$ cat src/rtl/data_reg_ctr.sv
// data_reg_ctr: parametrised data register / up-down counter
// load, inc/dec (wrap or saturate), logical shifts, registered flags
module data_reg_ctr #(
  parameter int unsigned WIDTH    = 16,
  parameter int unsigned RST_VAL  = 0,
  parameter bit          SATURATE = 1'b0
) (
  input  logic             CLK,
  input  logic             CLR,
  input  logic             LD,
  input  logic             INC,
  input  logic             DEC,
  input  logic             SHL,
  input  logic             SHR,
  input  logic             SER_IN,
  input  logic [WIDTH-1:0] D_IN,
  output logic [WIDTH-1:0] D_OUT,
  output logic             CO,
  output logic             ZERO,
  output logic             LIMIT
);

  localparam logic [WIDTH-1:0] RV  = WIDTH'(RST_VAL);
  localparam logic [WIDTH:0]   ONE = {{WIDTH{1'b0}}, 1'b1};

  typedef enum logic [2:0] {
    OP_HOLD,
    OP_LD,
    OP_INC,
    OP_DEC,
    OP_SHL,
    OP_SHR
  } op_t;

  op_t              op;
  logic [WIDTH-1:0] q;
  logic             co;
  logic             lim;
  logic [WIDTH:0]   sum;
  logic [WIDTH:0]   dif;
  logic             at_max;
  logic             at_min;

  // carry out of q+1 marks all-ones; borrow of q-1 marks zero
  assign sum    = {1'b0, q} + ONE;
  assign dif    = {1'b0, q} - ONE;
  assign at_max = sum[WIDTH];
  assign at_min = dif[WIDTH];

  // pick the single operation for this edge by fixed priority
  always_comb begin
    op = OP_HOLD;
    if (LD)
      op = OP_LD;
    else if (INC && DEC)
      op = OP_HOLD;
    else if (INC)
      op = OP_INC;
    else if (DEC)
      op = OP_DEC;
    else if (SHL)
      op = OP_SHL;
    else if (SHR)
      op = OP_SHR;
  end

  // register, carry and boundary pulse update
  always_ff @(posedge CLK or posedge CLR) begin
    if (CLR) begin
      q   <= RV;
      co  <= 1'b0;
      lim <= 1'b0;
    end else begin
      lim <= 1'b0;
      case (op)
        OP_LD: begin
          q  <= D_IN;
          co <= 1'b0;
        end
        OP_INC: begin
          co <= at_max;
          if (at_max) begin
            lim <= 1'b1;
            if (!SATURATE)
              q <= sum[WIDTH-1:0];
          end else begin
            q <= sum[WIDTH-1:0];
          end
        end
        OP_DEC: begin
          co <= at_min;
          if (at_min) begin
            lim <= 1'b1;
            if (!SATURATE)
              q <= dif[WIDTH-1:0];
          end else begin
            q <= dif[WIDTH-1:0];
          end
        end
        OP_SHL: begin
          q  <= {q[WIDTH-2:0], SER_IN};
          co <= q[WIDTH-1];
        end
        OP_SHR: begin
          q  <= {SER_IN, q[WIDTH-1:1]};
          co <= q[0];
        end
        default: begin
          q  <= q;
          co <= co;
        end
      endcase
    end
  end

  assign D_OUT = q;
  assign CO    = co;
  assign LIMIT = lim;
  assign ZERO  = (q == '0);

endmodule
$ cat config.mk
export PLATFORM = asap7
export DESIGN_NAME = data_reg_ctr
export DESIGN_NICKNAME = d
export VERILOG_FILES = /design/src/rtl/data_reg_ctr.sv
export SDC_FILE = /design/constraint.sdc
export NUM_CORES = 1
export LEC_CHECK = 0
export BUFFER_PORTS_ARGS = -buffer_cell BUFx2_ASAP7_75t_R
export CAP_MARGIN = 15
export CORE_MARGIN = 0.75
export CORE_UTILIZATION = 55
export CORNER = TC
export CTS_CLUSTER_SIZE = 12
export DETAILED_ROUTE_END_ITERATION = 8
export GPL_TIMING_DRIVEN = 0
export PLACE_DENSITY = 0.88
export SLEW_MARGIN = 10
export SYNTH_ARGS = -nofsm -noshare
export SYNTH_HDL_FRONTEND = slang
export SYNTH_SLANG_ARGS = --single-unit
$ cat constraint.sdc
# times in ps, capacitances in fF
create_clock -name CLK -period 580 [get_ports CLK]
set_input_delay 87 -clock CLK [delete_from_list [all_inputs] [get_ports CLK]]
set_output_delay 87 -clock CLK [all_outputs]
set_load 2 [all_outputs]
* After elaboration in Yosys (flattened, before gate mapping)
Cells that the tools add are included.
Storage, ports and cells: register bits after elaboration 18, word-level logic and storage cells 24
Operators by class: add/sub/neg operators 2, equal/unequal tests 5, multiplexer cells 11, reductions and logical operators 3
Operators with widths (count):
- one-hot mux 16 bit (5 select lines) | 1
- two-way mux 3 bit | 6
- adder 16 x 1 -> 17 bit (second input constant) | 1
- subtractor 16 x 1 -> 17 bit (second input constant) | 1
- zero test 16 bit | 1
- equality test 3 x 2 -> 1 bit (second input constant) | 2
- equality test 3 bit (second input constant) | 2
- one-hot mux 1 bit (5 select lines) | 1
- nonzero test 5 bit | 1
- equality test 3 x 1 -> 1 bit (second input constant) | 1
- two-way mux 1 bit | 2
- one-hot mux 1 bit (2 select lines) | 1
- logical AND 1 bit | 1

* Longest topological paths before layout
depth after elaboration 8, gate-level depth with buffers 8, depth with buffers taken out 6

* Least setup slack after synthesis
No wires, ideal clock.
path type reg2out, start reg q[1], in the netlist D_OUT[1], end out ZERO, data arrival time 252.9 ps, data required time 493.0 ps, slack 240.1 ps, stages on the path, launching flop included 6, buffers on the path 1, cell sequence DFFASRHQNx1 > BUFx2 > AND4x1 > AND4x1 > AND3x1 > AND2x2
On the way: cells in the longest elaborated chain, start to end 1
RTL lines:
- start: declaration | line 36 | logic [WIDTH-1:0] q;
- start signal: assignment | line 85 | q <= sum[WIDTH-1:0];
- start signal: assignment | line 87 | q <= sum[WIDTH-1:0];
- start signal: assignment | line 95 | q <= dif[WIDTH-1:0];
- zero test 16 bit | line 119 | assign ZERO = (q == '0);
- end: declaration | line 19 | output logic ZERO,
No other way between the ends.

* Final worst setup path
Same ends and word-level chain as after synthesis.

==> results.sh <==
export IMPL_run_status="finished, final reports clean"
export IMPL_power_frac_comb_pct=54.2
export IMPL_numCtsBuffers=3
export IMPL_drtAntennaViolNets=0
export IMPL_finalCritPeriodShare_pct=75.2
export IMPL_ys_ff_latch=18
export IMPL_finalCriticalPeriod_ps=436
export IMPL_drv_slew=0
export IMPL_cp_arrival_ps=349
export IMPL_post_route_drc_count=0
export IMPL_whs_path_depth=1
export IMPL_synth_comb_area_leader="compound AO/OA/AOI/OAI gates"
export IMPL_ys_seq_area_share_pct=24.0
export IMPL_row_count=26
export IMPL_core_area_um2=50.4
export IMPL_cp_required_ps=493
export IMPL_hp_class="reg2reg"
export IMPL_critPathTopFamily="simple AND/OR/NAND/NOR gates"
export IMPL_overflow=0
export IMPL_seq_power_share_pct=32.3
export IMPL_grt_usage_pct=11.5
export IMPL_ff2ff_setup_slack_ps=231
export IMPL_hold_slack_ps=56.3
export IMPL_n_antenna_cell=0
export IMPL_slowest_delay_ps=65
export IMPL_grt_pass1_vias=2445
export IMPL_fillCellCount=307
export IMPL_cts_hold_buffers=0
export IMPL_yosys_area_share_simple_pct=25.2
export IMPL_final_cell_area_um2=33.9
export IMPL_clk_latency_ps=46
export IMPL_wl_per_cell_um=2.01
export IMPL_ys_warn_count=1
export IMPL_layout_commonest_cell="BUFx2"
export IMPL_worst_path_buf_inv=2
export IMPL_mostFrequentLayoutCells="BUFx2 (67), INVx1 (26), AO21x1 (19), DFFASRHQNx1 (18), TIEHIx1 (18)"
export IMPL_synth_compound_area_share_pct=38.1
export IMPL_cp_depth=6
export IMPL_path_clk_slew_ps=33
export IMPL_fin_tns_setup_ps=0
export IMPL_synthAdderAreaFrac_pct=0
export IMPL_wl_um=702
export IMPL_fin_nets=323
export IMPL_cts_sinks=18
export IMPL_routed_via_density=7.70
export IMPL_drive_gt1_share_pct=38.0
export IMPL_cpMaxStageDelayCell="DFFASRHQNx1"
export IMPL_area_growth_pct=19.2
export IMPL_synth_distinct_cells=34
export IMPL_die_w_um=8.69
export IMPL_num_vias=2686
export IMPL_internal_power_uw=72.4
export IMPL_die_y_um=8.69
export IMPL_dr_first_iter_drc_count=106
export IMPL_grt_pass1_wl_um=1120
export IMPL_drtPass1Iterations=4
export IMPL_cap_viol_max_count=0
export IMPL_relSlewSlack_pct=49.7
export IMPL_start_kind="register"
export IMPL_leakage_nw=23.5
export IMPL_routabilityCongestion=0.536
export IMPL_max_freq_mhz=2290
export IMPL_finalSetupViolations=0
export IMPL_finalHoldViolCount=0
export IMPL_h_tree_depth=1
export IMPL_switching_share_pct=43.3
export IMPL_max_vdd_ir_drop_mv=0.902
export IMPL_cp_max_fo=10
export IMPL_path_class="reg2out"
export IMPL_cts_path_max_buffers=2
export IMPL_p_clk_share_pct=13.5
export IMPL_placement_io_buffers=41
export IMPL_rsz0062_at_grt="no"
export IMPL_crit_chain="BUFx2 -> AND4x1 -> AND4x1 -> AND3x1 -> AND2x2 -> BUFx2"
export IMPL_place_hpwl_um=524
export IMPL_p_sw_uw=55.2
export IMPL_die_area_um2=75.6
export IMPL_ctsResizeCount=0
export IMPL_synth_xor_area_share_pct=2.25
export IMPL_fin_skew_ps=3.59
export IMPL_grt_max_degree=19
export IMPL_syn_area_um2=28.5
export IMPL_io_pins=43
export IMPL_initial_core_util_pct=56.4
export IMPL_cts_tree="built"
export IMPL_reg2regPathDepth=7
export IMPL_end_kind="primary output"
export IMPL_clock_root_buffer="BUFx2"
export IMPL_post_dp_cell_area_um2=33.7
export IMPL_synth_cells=236
export IMPL_avgSynthCellArea_um2=0.121
export IMPL_cts_setup_buffers=0
export IMPL_powerDensity_nw_per_um2=3760
export IMPL_worst_pin_slew_ps=161
==> power by group through the flow <==
stage / registers, mW / clock network (mW) / logic [mW]
5_1_grt: 0.0415 / 0.0186 / 0.0722
3_3_place_gp: 0.0419 / 0 / 0.0678
2_1_floorplan: 0.0412 / 0 / 0.0542
3_5_place_dp: 0.0421 / 0 / 0.0685
4_1_cts: 0.0411 / 0.0173 / 0.0686
6_report: 0.0412 / 0.0173 / 0.0692
==> cell type report <==
| type | count | area [µm²] | share of cell area (%) |
|---|---|---|---|
| inverters | 26 | 1.14 | 3.35 |
| repair buffers | 41 | 2.99 | 8.81 |
| plain buffers | 24 | 1.82 | 5.37 |
| well taps | 52 | 1.52 | 4.47 |
| tie cells | 18 | 0.787 | 2.32 |
| clock buffers | 3 | 0.219 | 0.645 |
| multi-input cells | 167 | 18.6 | 54.9 |
| flip-flops and latches | 18 | 6.82 | 20.1 |
==> metal layers <==
| metal | routed length (µm) | vias up | track usage, % |
|---|---|---|---|
| M7 | 0 | - | 0 |
| M1 | - | 998 | - |
| M4 | 97 | 28 | 2.27 |
| M6 | 0 | 0 | 0 |
| M3 | 347 | 231 | 23.4 |
| M2 | 236 | 1429 | 26.9 |
| M5 | 21 | 0 | 2.95 |
==> worst paths after layout <==
path,startpoint,endpoint
worst max-delay path,D_OUT[1],ZERO
worst min-delay path,CO,CO
worst max register to register,D_OUT[4],D_OUT[13]
worst min register to register,CO,CO
max in group asynchronous,CLR,D_OUT[3]
min in group asynchronous,CLR,D_OUT[5]
==> synth_stat cells <==
cell type / count / share of area [%]
INVx1: 26 / 4.0
BUFx2: 23 / 5.9
AO21x1: 19 / 5.8
DFFASRHQNx1: 18 / 24
NAND2x1: 11 / 3.4
OA21x2: 11 / 3.9
OR4x1: 11 / 3.9
AND3x1: 10 / 3.1
OR3x1: 9 / 2.8
AND4x1: 8 / 2.9
AO22x1: 8 / 3.7
AO32x1: 8 / 3.3
AOI21x1: 8 / 3.3
OAI21x1: 8 / 3.3
AND2x2: 7 / 2.2
AO222x2: 6 / 3.7
NOR2x1: 6 / 1.8
OA211x2: 6 / 2.5
AO221x1: 5 / 2.6
OR2x2: 4 / 1.2
OA222x2: 3 / 1.8
OA22x2: 3 / 1.5
OR5x1: 3 / 1.2
XNOR2x2: 3 / 1.7
NAND3x1: 2 / 1.1
NOR3x1: 2 / 1.1
AND5x1: 1 / 0.41
AO31x2: 1 / 0.82
AOI211x1: 1 / 0.61
AOI221x1: 1 / 0.72
AOI22x1: 1 / 0.51
BUFx6f: 1 / 0.51
TIEHIx1: 1 / 0.15
XOR2x2: 1 / 0.56
==> per-stage QoR <==
stage | cells | util [%] | power (mW) | setup WS [ps]
2_1_floorplan | 253 | - | 0.0954 | 240
3_3_place_gp | 346 | 66.9 | 0.110 | 204
3_5_place_dp | 346 | 66.9 | 0.111 | 204
4_1_cts | 349 | 67.3 | 0.127 | 148
5_1_grt | 349 | 67.3 | 0.132 | 132
6_report | 349 | 67.3 | 0.128 | 144
==> state kept, by name, indices dropped and copies added, names as in the netlist <==
signal / cells
CO: 1
LIMIT: 1
D_OUT: 16
==> logic make-up after synthesis <==
group           after synthesis
buf+inv                      50
other cells                   1
compound gates               89
flops                        18
xor+xnor                      4
simple gates                 74
Power figures use the tool's default switching activity.
